===== config.mk =====
export PLATFORM = asap7
export DESIGN_NAME = sd_reg_bank
export DESIGN_NICKNAME = d
export VERILOG_FILES = /design/src/rtl/sd_reg_bank.sv
export SDC_FILE = /design/constraint.sdc
export NUM_CORES = 2
export LEC_CHECK = 0
export ABC_CLOCK_PERIOD_IN_PS = 4960
export BUFFER_PORTS_ARGS = -buffer_cell BUFx2_ASAP7_75t_R
export CORE_AREA = 1 1 58 41.1
export CORNER = WC
export CTS_BUF_LIST = BUFx8_ASAP7_75t_R
export CTS_CLUSTER_SIZE = 30
export DETAILED_ROUTE_END_ITERATION = 10
export DIE_AREA = 0 0 59 42.1
export GPL_TIMING_DRIVEN = 0
export RECOVER_POWER = 50
export REMOVE_ABC_BUFFERS = 1
export SYNTH_ARGS = -nofsm -noshare
export SYNTH_HDL_FRONTEND = slang
export SYNTH_SLANG_ARGS = --single-unit

===== constraint.sdc =====
# times in ps, capacitances in fF
create_clock -name clk -period 4960 [get_ports clk]
set_clock_uncertainty 15 [all_clocks]
set_input_delay 496 -clock clk [delete_from_list [all_inputs] [get_ports clk]]
set_output_delay 496 -clock clk [all_outputs]
set_load 3 [all_outputs]

===== src/rtl/sd_reg_bank.sv =====
// SD host controller register bank.
// Bus side: req/ack handshake (IDLE -> ACK -> WAIT), one access per req
// assertion, byte-lane writes. Hardware side: response load into regs 4..7,
// present-state mirror into reg 9, interrupt status set pulses into reg 12.
// Field positions (Command high byte, Software_Reset byte) follow the
// 32-bit SD register layout.
module sd_reg_bank #(
  parameter int                    DATA_WIDTH = 32,
  parameter int                    ADDR_WIDTH = 5,
  parameter int                    NUM_REGS   = 29,
  parameter logic [DATA_WIDTH-1:0] CAP_RESET  = 32'h0000_0000,
  parameter logic [15:0]           VERSION    = 16'h0001
) (
  input  logic                           clk,
  input  logic                           reset,
  input  logic                           req,
  input  logic                           rw,
  input  logic [ADDR_WIDTH-1:0]          addr,
  input  logic [DATA_WIDTH-1:0]          data_in,
  input  logic [DATA_WIDTH/8-1:0]        byte_en,
  output logic [DATA_WIDTH-1:0]          data_out,
  output logic                           ack,
  output logic                           err,
  input  logic                           resp_we,
  input  logic [4*DATA_WIDTH-1:0]        resp_data,
  input  logic [DATA_WIDTH-1:0]          present_state,
  input  logic [15:0]                    int_set,
  output logic                           irq,
  output logic                           cmd_start,
  output logic [NUM_REGS*DATA_WIDTH-1:0] reg_q
);

  localparam int NB = DATA_WIDTH / 8;

  typedef enum logic [1:0] {IDLE, ACK, WAIT} state_t;

  state_t                r_state;
  logic [DATA_WIDTH-1:0] r_data_out;
  logic                  r_ack;
  logic                  r_err;
  logic                  r_cmd_start;
  logic                  r_irq;

  logic                  w_acc;
  logic                  w_addr_ok;
  logic                  w_wr;
  logic [DATA_WIDTH-1:0] w_bmask;
  logic [DATA_WIDTH-1:0] w_rd_raw;
  logic [DATA_WIDTH-1:0] w_merged;
  logic [NUM_REGS-1:0]   w_wsel;
  logic [DATA_WIDTH-1:0] w_regs [NUM_REGS];

  // An access is taken only from IDLE; WAIT blocks repeats while req stays high.
  assign w_acc     = (r_state == IDLE) && req;
  assign w_addr_ok = ({1'b0, addr} < (ADDR_WIDTH+1)'(NUM_REGS));
  assign w_wr      = w_acc && !rw && w_addr_ok;

  // Expand byte enables to a bit mask.
  always_comb begin
    w_bmask = '0;
    for (int b = 0; b < NB; b++) w_bmask[b*8 +: 8] = {8{byte_en[b]}};
  end

  // Addressed register content (0 for unimplemented addresses) and the
  // byte-merged write value; a write only ever lands on the addressed register.
  always_comb begin
    w_rd_raw = '0;
    for (int n = 0; n < NUM_REGS; n++)
      if (addr == ADDR_WIDTH'(n)) w_rd_raw = w_regs[n];
  end

  assign w_merged = (w_rd_raw & ~w_bmask) | (data_in & w_bmask);

  // One-hot write select per register.
  always_comb begin
    w_wsel = '0;
    for (int n = 0; n < NUM_REGS; n++)
      w_wsel[n] = w_wr && (addr == ADDR_WIDTH'(n));
  end

  // Per-register storage; the register kind is fixed by its index.
  for (genvar n = 0; n < NUM_REGS; n++) begin : g_reg
    logic [DATA_WIDTH-1:0] r_q;

    if (n >= 4 && n <= 7) begin : g_resp
      // Response words: hardware load only, bus writes ignored.
      always_ff @(posedge clk or posedge reset)
        if (reset)        r_q <= '0;
        else if (resp_we) r_q <= resp_data[(n-4)*DATA_WIDTH +: DATA_WIDTH];
    end else if (n == 9) begin : g_pstate
      // Present state mirror, refreshed every cycle.
      always_ff @(posedge clk or posedge reset)
        if (reset) r_q <= '0;
        else       r_q <= present_state;
    end else if (n == 16) begin : g_cap
      assign r_q = CAP_RESET;
    end else if (n == 19) begin : g_ver
      assign r_q = {VERSION, {(DATA_WIDTH-16){1'b0}}};
    end else if (n >= 17 && n <= 18) begin : g_ro0
      assign r_q = '0;
    end else if (n == 12) begin : g_nis
      // W1C per enabled lane; a hardware set wins over a same-cycle clear.
      always_ff @(posedge clk or posedge reset)
        if (reset) r_q <= '0;
        else       r_q <= (r_q & ~(w_wsel[n] ? (data_in & w_bmask) : '0))
                          | {{(DATA_WIDTH-16){1'b0}}, int_set};
    end else if (n == 11) begin : g_swrst
      // Software_Reset byte reads back 1 for one cycle, then self-clears.
      always_ff @(posedge clk or posedge reset)
        if (reset) r_q <= '0;
        else begin
          if (w_wsel[n]) r_q <= w_merged;
          if (!(w_wsel[n] && byte_en[3])) r_q[31:24] <= '0;
        end
    end else begin : g_rw
      // Plain read/write register with byte lanes.
      always_ff @(posedge clk or posedge reset)
        if (reset)          r_q <= '0;
        else if (w_wsel[n]) r_q <= w_merged;
    end

    assign w_regs[n]                            = r_q;
    assign reg_q[n*DATA_WIDTH +: DATA_WIDTH]    = r_q;
  end

  // Handshake FSM with registered ack/err/data_out/cmd_start.
  always_ff @(posedge clk or posedge reset) begin
    if (reset) begin
      r_state     <= IDLE;
      r_ack       <= 1'b0;
      r_err       <= 1'b0;
      r_data_out  <= '0;
      r_cmd_start <= 1'b0;
    end else begin
      r_cmd_start <= 1'b0;
      case (r_state)
        IDLE: begin
          if (req) begin
            r_state <= ACK;
            r_ack   <= 1'b1;
            r_err   <= !w_addr_ok;
            if (rw) r_data_out <= w_addr_ok ? w_rd_raw : '0;
            r_cmd_start <= !rw && w_addr_ok && (addr == ADDR_WIDTH'(3)) && byte_en[3];
          end
        end
        ACK: begin
          r_state <= WAIT;
          r_ack   <= 1'b0;
          r_err   <= 1'b0;
        end
        WAIT: begin
          if (!req) r_state <= IDLE;
        end
        default: r_state <= IDLE;
      endcase
    end
  end

  // Interrupt: any enabled normal or error status bit.
  always_ff @(posedge clk or posedge reset)
    if (reset) r_irq <= 1'b0;
    else       r_irq <= |(w_regs[12] & w_regs[14]);

  assign data_out  = r_data_out;
  assign ack       = r_ack;
  assign err       = r_err;
  assign cmd_start = r_cmd_start;
  assign irq       = r_irq;

endmodule

===== asap7_excerpts/config.mk =====
# From asap7/config.mk (excerpt)
# The design's config.mk overrides what is set with ?=.
export DONT_USE_CELLS          = *x1p*_ASAP7* *xp*_ASAP7*
export DONT_USE_CELLS          += SDF* ICG*
export IO_PLACER_H             ?= M4
export IO_PLACER_V             ?= M5
export MIN_ROUTING_LAYER       ?= M2
export MIN_CLK_ROUTING_LAYER   ?= M4
export MAX_ROUTING_LAYER       ?= M7

===== asap7_excerpts/tech.lef =====
# From asap7/lef/asap7_tech_1x_201209.lef (excerpt)
LAYER M2
  TYPE ROUTING ;
  DIRECTION HORIZONTAL ;
  WIDTH 0.018 ;
  PITCH 0.045 0.036 ;
END M2
LAYER M3
  TYPE ROUTING ;
  DIRECTION VERTICAL ;
  PITCH 0.036 ;
  WIDTH 0.018 ;
END M3
LAYER M4
  TYPE ROUTING ;
  DIRECTION HORIZONTAL ;
  PITCH 0.048 ;
  WIDTH 0.024 ;
END M4
LAYER M5
  TYPE ROUTING ;
  DIRECTION VERTICAL ;
  PITCH 0.048 ;
  WIDTH 0.024 ;
END M5
LAYER M6
  TYPE ROUTING ;
  DIRECTION HORIZONTAL ;
  PITCH 0.064 ;
  WIDTH 0.032 ;
END M6
LAYER M7
  TYPE ROUTING ;
  DIRECTION VERTICAL ;
  PITCH 0.064 ;
  WIDTH 0.032 ;
  TYPE ROUTING ;
  DIRECTION VERTICAL ;
END M7
# From asap7/lef/asap7sc7p5t_28_R_1x_220121a.lef (excerpt)
SITE asap7sc7p5t
  CLASS CORE ;
  SIZE 0.054 BY 0.270 ;
END asap7sc7p5t

===== asap7_excerpts/setRC.tcl =====
# From asap7/setRC.tcl (excerpt)
# kohm/um and fF/um, for estimates until the routed wires are extracted.
set_layer_rc -layer M2 -resistance 4.62311E-02 -capacitance 1.84542E-01
set_layer_rc -layer M3 -resistance 3.63251E-02 -capacitance 1.53955E-01
set_layer_rc -layer M4 -resistance 2.03083E-02 -capacitance 1.89434E-01
set_layer_rc -layer M5 -resistance 1.93005E-02 -capacitance 1.71593E-01
set_layer_rc -layer M6 -resistance 1.18619E-02 -capacitance 1.76146E-01
set_layer_rc -layer M7 -resistance 1.25311E-02 -capacitance 1.47030E-01
set_wire_rc -signal -resistance 3.23151E-02 -capacitance 1.73323E-01
set_wire_rc -clock -resistance 5.13971E-02 -capacitance 1.44549E-01

===== asap7_excerpts/cells.lib =====
/* Parts of the Liberty data used for synthesis and timing (excerpt, values as in the source).
   Cells: for some kinds of gate, the type with the most instances after synthesis. Some cells of
   the worst setup path after synthesis are included. Delay tables are given for some arcs of that
   path. Further tables are examples, with their first few index points only. All files have the
   units and conditions of the first. Everything else is left out. */
/* asap7/lib/NLDM/asap7sc7p5t_INVBUF_RVT_SS_nldm_220122.lib.gz */
library (asap7sc7p5t_INVBUF_RVT_SS_nldm_211120) {
  delay_model : table_lookup;
  capacitive_load_unit (1,ff);
  leakage_power_unit : "1pW";
  time_unit : "1ps";
  voltage_unit : "1V";
  nom_temperature : 100;
  nom_voltage : 0.63;
  operating_conditions (PVT_0P63V_100C) {
    process : 1;
    temperature : 100;
    voltage : 0.63;
  }
  lu_table_template (delay_template_7x7_x1) {
    variable_1 : input_net_transition;
    variable_2 : total_output_net_capacitance;
  }
  power_lut_template (power_template_7x7_x1) {
    variable_1 : input_transition_time;
    variable_2 : total_output_net_capacitance;
  }
  cell (BUFx12f_ASAP7_75t_R) {
    area : 0.26244;
    pin (Y) {
      direction : output;
      function : "A";
      max_capacitance : 368.64;
      timing () {
        related_pin : "A";
        timing_sense : positive_unate;
        timing_type : combinational;
        cell_fall (delay_template_7x7_x1) {
          index_1 ("5, 10, 20, 40, 80, 160, 320");
          index_2 ("5.76, 11.52, 23.04, 46.08, 92.16, 184.32, 368.64");
          values ( \
            "23.6918, 27.183, 32.9669, 43.2012, 62.624, 100.929, 177.244", \
            "25.4986, 28.969, 34.8363, 45.0602, 64.4995, 102.77, 179.099", \
            "29.0593, 32.5401, 38.3437, 48.5893, 68.0338, 106.332, 182.655", \
            "35.9052, 39.4659, 45.3064, 55.5714, 74.96, 113.255, 189.539", \
            "45.8674, 49.6192, 55.7432, 66.1975, 85.6424, 123.823, 200.111", \
            "59.0847, 63.2252, 69.7302, 80.5908, 100.303, 138.447, 214.637", \
            "76.0352, 80.6907, 87.8992, 99.342, 119.361, 157.613, 233.772" \
          );
        }
      }
    }
    pin (A) {
      direction : input;
      capacitance : 2.17579;
    }
  }
  cell (BUFx2_ASAP7_75t_R) {
    area : 0.0729;
    leakage_power () {
      value : 1885.9;
    }
    pin (Y) {
      direction : output;
      function : "A";
      max_capacitance : 92.16;
    }
    pin (A) {
      direction : input;
      capacitance : 0.5065;
    }
  }
  cell (INVx1_ASAP7_75t_R) {
    area : 0.04374;
    leakage_power () {
      value : 707.158;
    }
    pin (Y) {
      direction : output;
      function : "!A";
      max_capacitance : 46.08;
      internal_power () {
        related_pin : "A";
        rise_power (power_template_7x7_x1) {
          index_1 ("5, 10, 20");
          index_2 ("0.72, 1.44");
          values ( \
            "0.0958784, 0.0973585", \
            "0.0931376, 0.0952473", \
            "0.0899971, 0.0914557" \
          );
        }
      }
    }
    pin (A) {
      direction : input;
      capacitance : 0.578766;
    }
  }
}
/* asap7/lib/NLDM/asap7sc7p5t_SEQ_RVT_SS_nldm_220123.lib */
library (asap7sc7p5t_SEQ_RVT_SS_nldm_220123) {
  power_lut_template (passive_power_template_7x1) {
    variable_1 : input_transition_time;
  }
  cell (DFFASRHQNx1_ASAP7_75t_R) {
    area : 0.37908;
    leakage_power () {
      value : 4004.39;
    }
    pin (QN) {
      direction : output;
      function : "IQN";
      max_capacitance : 46.08;
    }
    pin (CLK) {
      direction : input;
      capacitance : 0.433982;
      internal_power () {
        when : "(!D * !RESETN * !SETN * !QN)";
        rise_power (passive_power_template_7x1) {
          index_1 ("5, 10, 20");
          values ( \
            "0.212268, 0.210696, 0.208206" \
          );
        }
      }
    }
    pin (D) {
      direction : input;
      capacitance : 0.527811;
    }
    pin (RESETN) {
      direction : input;
      capacitance : 0.704025;
    }
    pin (SETN) {
      direction : input;
      capacitance : 1.02641;
    }
    ff (IQN,IQNN) {
      clear : "!SETN";
      clocked_on : "CLK";
      next_state : "!D";
      preset : "!RESETN";
    }
  }
}
/* asap7/lib/NLDM/asap7sc7p5t_SIMPLE_RVT_SS_nldm_211120.lib.gz */
library (asap7sc7p5t_SIMPLE_RVT_SS_nldm_211120) {
  lu_table_template (delay_template_7x7_x1) {
    variable_1 : input_net_transition;
    variable_2 : total_output_net_capacitance;
  }
  cell (OR2x6_ASAP7_75t_R) {
    area : 0.17496;
    pin (Y) {
      direction : output;
      function : "(A) + (B)";
      max_capacitance : 184.32;
      timing () {
        related_pin : "B";
        timing_sense : positive_unate;
        timing_type : combinational;
        cell_fall (delay_template_7x7_x1) {
          index_1 ("5, 10, 20, 40, 80, 160, 320");
          index_2 ("2.88, 5.76, 11.52, 23.04, 46.08, 92.16, 184.32");
          values ( \
            "39.1042, 43.4587, 50.3752, 61.7842, 81.8321, 119.89, 195.026", \
            "40.514, 44.8675, 51.7703, 63.1803, 83.2621, 121.329, 196.481", \
            "43.0826, 47.4323, 54.3738, 65.7767, 85.8812, 123.965, 199.082", \
            "48.0145, 52.3541, 59.2607, 70.6809, 90.7991, 128.918, 204.043", \
            "56.7041, 61.1636, 68.2437, 79.7418, 99.8798, 137.747, 212.822", \
            "68.343, 73.0889, 80.5519, 92.5555, 113.094, 151.312, 225.914", \
            "83.6958, 88.9018, 96.976, 109.508, 130.688, 169.262, 244.502" \
          );
        }
      }
    }
    pin (A) {
      direction : input;
      capacitance : 0.949366;
    }
    pin (B) {
      direction : input;
      capacitance : 0.935059;
    }
  }
}

# After elaboration in Yosys (flattened, before gate mapping)
# Cells that the tools add are included.
# op_classes
addsub	0
multipliers	0
div	0
magnitude_cmp	1
n_eq_ne	33
shift	0
mux	42
bitwise_logic	8
reduce_logical	36
# op_table
cell	n
$mux 32	32
$and 32x32->32	4
$eq 5x5->1 const B	13
$not 32->32	2
$eq 5x4->1 const B	8
$or 32x16->32	1
$or 32x32->32	1
$reduce_or 32->1	1
$logic_and 1x1->1	27
$eq 5x3->1 const B	4
$eq 5x2->1 const B	2
$mux 8	1
$ne 2x2->1 const B	3
$pmux 2 s3	1
$eq 5x1->1 const B	1
$logic_not 5->1	1
$lt 5x5->1 const B	1
$mux 1	4
$mux 2	2
$pmux 1 s2	2
$reduce_and 2->1	2
$reduce_and 3->1	1
$eq 2x1->1 const B	1
$eq 2x2->1 const B	1
3 further kinds	4
# word_totals
regBits	838
latchBits	0
ram_bits	0
romBits	0
input_bits	222
output_inout_bits	964
wordCells	152
memories	0

# Longest topological paths before layout
# logic_depth
ltp_word	34
ltp_mapped	14
mapped_depth_nobuf	8

# Worst setup path after synthesis
# Ideal clock, no wire load.
# synth_path
path_type	input to register
startpoint	in addr[0]
endpoint	reg g_reg[3].r_q[10]
setup_time_ps	35.5
arrival_time_ps	994.6
required_ps	4909.5
path_slack_ps	3914.9
path_stages	12
path_buffers	4
path_cell_list	BUFx6f > OR2x6 > BUFx12f > OR4x2 > BUFx6f > OA22x2 > OA211x2 > AO21x1 > AO32x1 > OAI21x1 > BUFx6f > AO221x2
# synth_via
elab_chain_len	32
elab_cells_between_ends	63
classes_between	order compare (1); eq/ne (28); mux (29); bitwise (2); reduce/logical (3)
# synth_rtl
item	line_no	rtl
start, declared	18	input logic [ADDR_WIDTH-1:0] addr,
$logic_not 5->1	69	if (addr == ADDR_WIDTH'(n)) w_rd_raw = w_regs[n];
$mux 32 (29 in a row)	69	
$and 32x32->32	72	assign w_merged = (w_rd_raw & ~w_bmask) | (data_in & w_bmask);
$or 32x32->32	72	
end signal, assigned	119	else if (w_wsel[n]) r_q <= w_merged;
end, declared	83	logic [DATA_WIDTH-1:0] r_q;
# Several ways; a longest one is shown, not always the timed one.
# A chain may end at the register's enable or synchronous reset.

# The excerpt's cells in the synthesized netlist
# synth_cells_by_type
cell	n	total_area_um2
INVx1	986	43.128
DFFASRHQNx1	838	317.669
BUFx2	508	37.033
OR2x6	2	0.350
BUFx12f	1	0.262
other types (39)	2697	279.251
all cells	5032	677.693

# Slew, load and delay along the worst setup path after synthesis
# Ideal clock, no wire load.
# synth_path_start
path_type	input to register
input_arrival_ps	496.0
# synth_arcs
cell	pins	edges	input_slew_ps	fanout	load_cap_fF	arc_delay_ps
BUFx6f	A->Y	fall->fall	0.0	9	7.42	26.6
OR2x6	B->Y	fall->fall	19.7	2	2.69	42.7
BUFx12f	A->Y	fall->fall	17.8	10	5.19	27.9
OR4x2	D->Y	fall->fall	12.3	9	4.99	87.8
BUFx6f	A->Y	fall->fall	46.9	10	4.64	39.6
OA22x2	B1->Y	fall->fall	16.2	1	0.36	38.2
OA211x2	B->Y	fall->fall	13.5	1	0.51	51.5
AO21x1	A1->Y	fall->fall	19.7	1	0.47	32.2
AO32x1	A1->Y	fall->fall	12.9	1	1.17	45.6
OAI21x1	B->Y	fall->rise	23.0	7	3.78	24.9
BUFx6f	A->Y	rise->rise	69.2	10	4.57	41.7
AO221x2	B2->Y	rise->rise	19.3	1	0.53	39.8
# synth_capture
arrival_time_ps	994.6
required_ps	4909.5
path_slack_ps	3914.9

==> load_flow_metrics.sql <==
INSERT INTO impl_metrics (metric_group, metric, value, unit) VALUES
('finish', 'fraction_of_layout_cells_with_a_size_suffix_above_1', '40.1', '%'),
('finish', 'final_net_count', '7082', ''),
('clock_tree', 'cts.hold.buffers_added', '0', ''),
('finish', 'combined_flip_flop_and_latch_cell_area', '318', 'um^2'),
('timing', 'hold_viol', '0', ''),
('setup_path', 'crit_path_max_fanout', '37', ''),
('global_route', 'grt_first_pass_wirelength', '43800', 'um'),
('pwr', 'p_leak', '9860', 'nW'),
('timing', 'worst_slew_pin_slew', '456', 'ps'),
('finish', 'final_core_util', '36.7', '%'),
('synthesis', 'synth.cell_area', '678', 'um^2'),
('job', 'drv.max_cap_violation_count', '0', ''),
('setup_path', 'timing.critical_path.max_delay_family', 'buffers and inverters', ''),
('global_route', 'grt_pass1_vias', '51700', ''),
('synthesis', 'synth.distinct_cells', '44', ''),
('timing', 'timing.setup.tns', '0', 'ps'),
('synthesis', 'synth.yosys.warnings', '1', ''),
('routing', 'detailedRoute.firstPassIterationCount', '5', ''),
('synthesis', 'simple_gate_share_of_the_synthesized_area', '14.2', '%'),
('timing', 'fmax', '543', 'MHz'),
('synthesis', 'dominant_combinational_cell_family_by_area_after_synthesis', 'compound AO/OA/AOI/OAI gates', ''),
('finish', 'final_common_cell', 'BUFx2_ASAP7_75t_R', ''),
('synthesis', 'synth_compound_area_share', '25.7', '%'),
('timing', 'hold-worst-slack', '69.6', 'ps'),
('placement', 'gpl.final_weighted_congestion', '0.609', ''),
('placement', 'port-buffer-count', '1057', ''),
('setup_path', 'worst_ep_required_time', '5116', 'ps'),
('placement', 'worst_slack_at_placement', '3432', 'ps'),
('routing', 'antenna_violating_nets_post_route', '0', ''),
('routing', 'via_count', '63200', ''),
('timing', 'timing.final.crit_period', '1841', 'ps'),
('timing', 'relSlewSlack', '-42.6', '%'),
('finish', 'final.fill_count', '11200', ''),
('synthesis', 'postSynthAreaPerCell', '0.135', 'um^2'),
('setup_path', 'sum_of_buffers_and_inverters_on_the_critical_path', '11', ''),
('setup_path', 'worst-endpoint-arrival', '1997', 'ps'),
('floorplan', 'dieWidth', '59', 'um'),
('finish', 'antenna-diode-count', '0', ''),
('routing', 'routed_wirelength_normalized_by_instance_count', '4.65', 'um'),
('synthesis', 'post_synth_fa_ha_maj_area_fraction', '0', '%'),
('routing', 'drt_wl_total', '34300', 'um'),
('floorplan', 'initial_core_util', '29.8', '%'),
('outcome', 'run_status', 'complete, but fails checks', ''),
('finish', 'layout_common_cells', 'BUFx2_ASAP7_75t_R (1080), INVx1_ASAP7_75t_R (998), TIEHIx1_ASAP7_75t_R (839)', ''),
('setup_path', 'critPathLaunchType', 'input pin', ''),
('global_route', 'busiest_layer', 'M2', ''),
('floorplan', 'row_count', '148', ''),
('clock_tree', 'cts_made_buffers', '104', ''),
('timing', 'maxSlewViolCount', '205', ''),
('timing', 'rsz_0062_raised_after_global_routing', 'no', ''),
('pwr', 'peakVddDrop', '0.180', 'mV'),
('floorplan', 'design.core.area', '2280', 'um^2'),
('setup_path', 'endpoint_class_of_the_critical_path', 'async pin', ''),
('routing', 'drt-initial-drc-count', '1702', ''),
('global_route', 'grt.m3_usage', '29.6', '%'),
('setup_path', 'crit_path_max_incr_delay', '167', 'ps'),
('clock_tree', 'tritoncts_clock_tree', 'built', ''),
('synthesis', 'seq_area_frac_synth', '46.9', '%'),
('clock_tree', 'clock_path_buffers', '3', ''),
('outcome', 'violations', 'slew limit', ''),
('finish', 'combined_area_of_the_multi_input_logic_cells', '271', 'um^2'),
('clock_tree', 'clock_sinks', '838', ''),
('timing', 'postLayoutSetupSlackWorst', '3119', 'ps'),
('global_route', 'grt_start_max_net_pins', '66', ''),
('global_route', 'globalRoutem4Util', '10.8', '%'),
('routing', 'routed_via_density', '8.57', ''),
('floorplan', 'dieArea', '2480', 'um^2'),
('finish', 'flow.area_growth_from_synthesis', '23.3', '%'),
('floorplan', 'chipHeight', '42.1', 'um'),
('setup_path', 'worstSetupPathType', 'in2async', ''),
('global_route', 'globalRouteTotalUtil', '15.8', '%');
==> registers in the layout (all words and copies together) (netlist names) <==
register / count
ack: 1
cmd_start: 1
g.r_q: 800
err: 1
data_out: 32
r_state: 2
irq: 1
==> routing by layer <==
metal / routed length, um / share of wire [%] / vias to the layer above
M1: - / - / 19200
M2: 11200 / 33 / 35500
M3: 15000 / 44 / 7329
M4: 6660 / 19 / 1157
M5: 1340 / 3.9 / 24
M6: 63 / 0.18 / 0
M7: 0 / 0 / -
==> per-stage QoR <==
stage,std cells,area [um^2]
6_report,7379,835
5_1_grt,7379,835
4_1_cts,7379,843
3_5_place_dp,7200,817
3_3_place_gp,6900,764
2_1_floorplan,5397,674
==> cells in the mapped netlist <==
cell                       n  area share [%]
INVx1_ASAP7_75t_R        986             6.4
DFFASRHQNx1_ASAP7_75t_R  838              47
BUFx2_ASAP7_75t_R        508             5.5
AO21x1_ASAP7_75t_R       463             6.0
OA21x2_ASAP7_75t_R       390             5.9
AND2x2_ASAP7_75t_R       359             4.6
NAND2x1_ASAP7_75t_R      195             2.5
AO221x1_ASAP7_75t_R      176             3.8
OR3x1_ASAP7_75t_R        172             2.2
OA22x2_ASAP7_75t_R       164             3.5
OR2x2_ASAP7_75t_R        141             1.8
OA211x2_ASAP7_75t_R      127             2.2
AND3x1_ASAP7_75t_R       118             1.5
BUFx3_ASAP7_75t_R         79             1.0
AO22x1_ASAP7_75t_R        56             1.1
OA222x2_ASAP7_75t_R       51             1.3
OR4x1_ASAP7_75t_R         36            0.54
AOI21x1_ASAP7_75t_R       29            0.50
AND4x1_ASAP7_75t_R        25            0.38
OAI21x1_ASAP7_75t_R       16            0.28
OAI22x1_ASAP7_75t_R       14            0.30
AND5x1_ASAP7_75t_R        11            0.19
AOI221x1_ASAP7_75t_R      11            0.33
AOI22x1_ASAP7_75t_R       11            0.24
AO221x2_ASAP7_75t_R       10            0.24
BUFx6f_ASAP7_75t_R        10            0.22
NOR2x1_ASAP7_75t_R        10            0.13
INVx2_ASAP7_75t_R          5           0.043
OR5x1_ASAP7_75t_R          3           0.052
AO21x2_ASAP7_75t_R         2           0.030
AO32x1_ASAP7_75t_R         2           0.034
OR2x6_ASAP7_75t_R          2           0.052
AND5x2_ASAP7_75t_R         1           0.043
AOI211x1_ASAP7_75t_R       1           0.026
BUFx12f_ASAP7_75t_R        1           0.039
BUFx4f_ASAP7_75t_R         1           0.017
NAND2x2_ASAP7_75t_R        1           0.022
NAND3x1_ASAP7_75t_R        1           0.024
NOR2x2_ASAP7_75t_R         1           0.022
OA33x2_ASAP7_75t_R         1           0.022
OR4x2_ASAP7_75t_R          1           0.017
TIEHIx1_ASAP7_75t_R        1          0.0065
TIELOx1_ASAP7_75t_R        1          0.0065
XNOR2x2_ASAP7_75t_R        1           0.024
==> worst reg2reg max path: cells and delay by family (launching register included) <==
kind | cells | stage delay [ps]
buf+inv | 9 | 386
flops | 1 | 113
compound gates | 1 | 54
simple gates | 4 | 275
==> report_power, final <==
part	switching, mW	internal (mW)
Clock	0.0630	0.0708
Sequential	0.0145	0.155
Combinational	0.108	0.0746
==> final timing paths <==
| check | startpoint | endpoint | slack [ps] | cells past startpoint |
|---|---|---|---|---|
| worst max register to register | r_state[1] | g_reg[23].r_q[6] | 4107 | 14 |
| min in group asynchronous | reset | g_reg[7].r_q[16] | 429 | 2 |
| worst max-delay path | reset | g_reg[6].r_q[5] | 3119 | 11 |
| max in group clk | resp_we | g_reg[4].r_q[29] | 3425 | 6 |
| worst min register to register | data_out[16] | data_out[16] | 70 | 1 |
| worst min-delay path | data_out[16] | data_out[16] | 70 | 1 |
==> kinds of logic (layout without fill, tap and decap cells) <==
kind of cell / Yosys count / after routing
other cells: 2 / 966
flops: 838 / 838
buf+inv: 1590 / 2527
compound gates: 1524 / 1524
xor+xnor: 1 / 1
simple gates: 1077 / 1077
==> area by class of cell <==
| cell class | instances | area share, % |
|---|---|---|
| Clock buffer | 129 | 2.70 |
| Clock inverter | 50 | 0.414 |
| Inverter | 991 | 5.22 |
| Multi-Input combinational cell | 2602 | 32.4 |
| Sequential cell | 838 | 38.0 |
| Tap cell | 446 | 1.56 |
| Tie cell | 966 | 5.06 |
| Timing Repair Buffer | 1357 | 14.6 |
(Power assumes the default switching activity.)
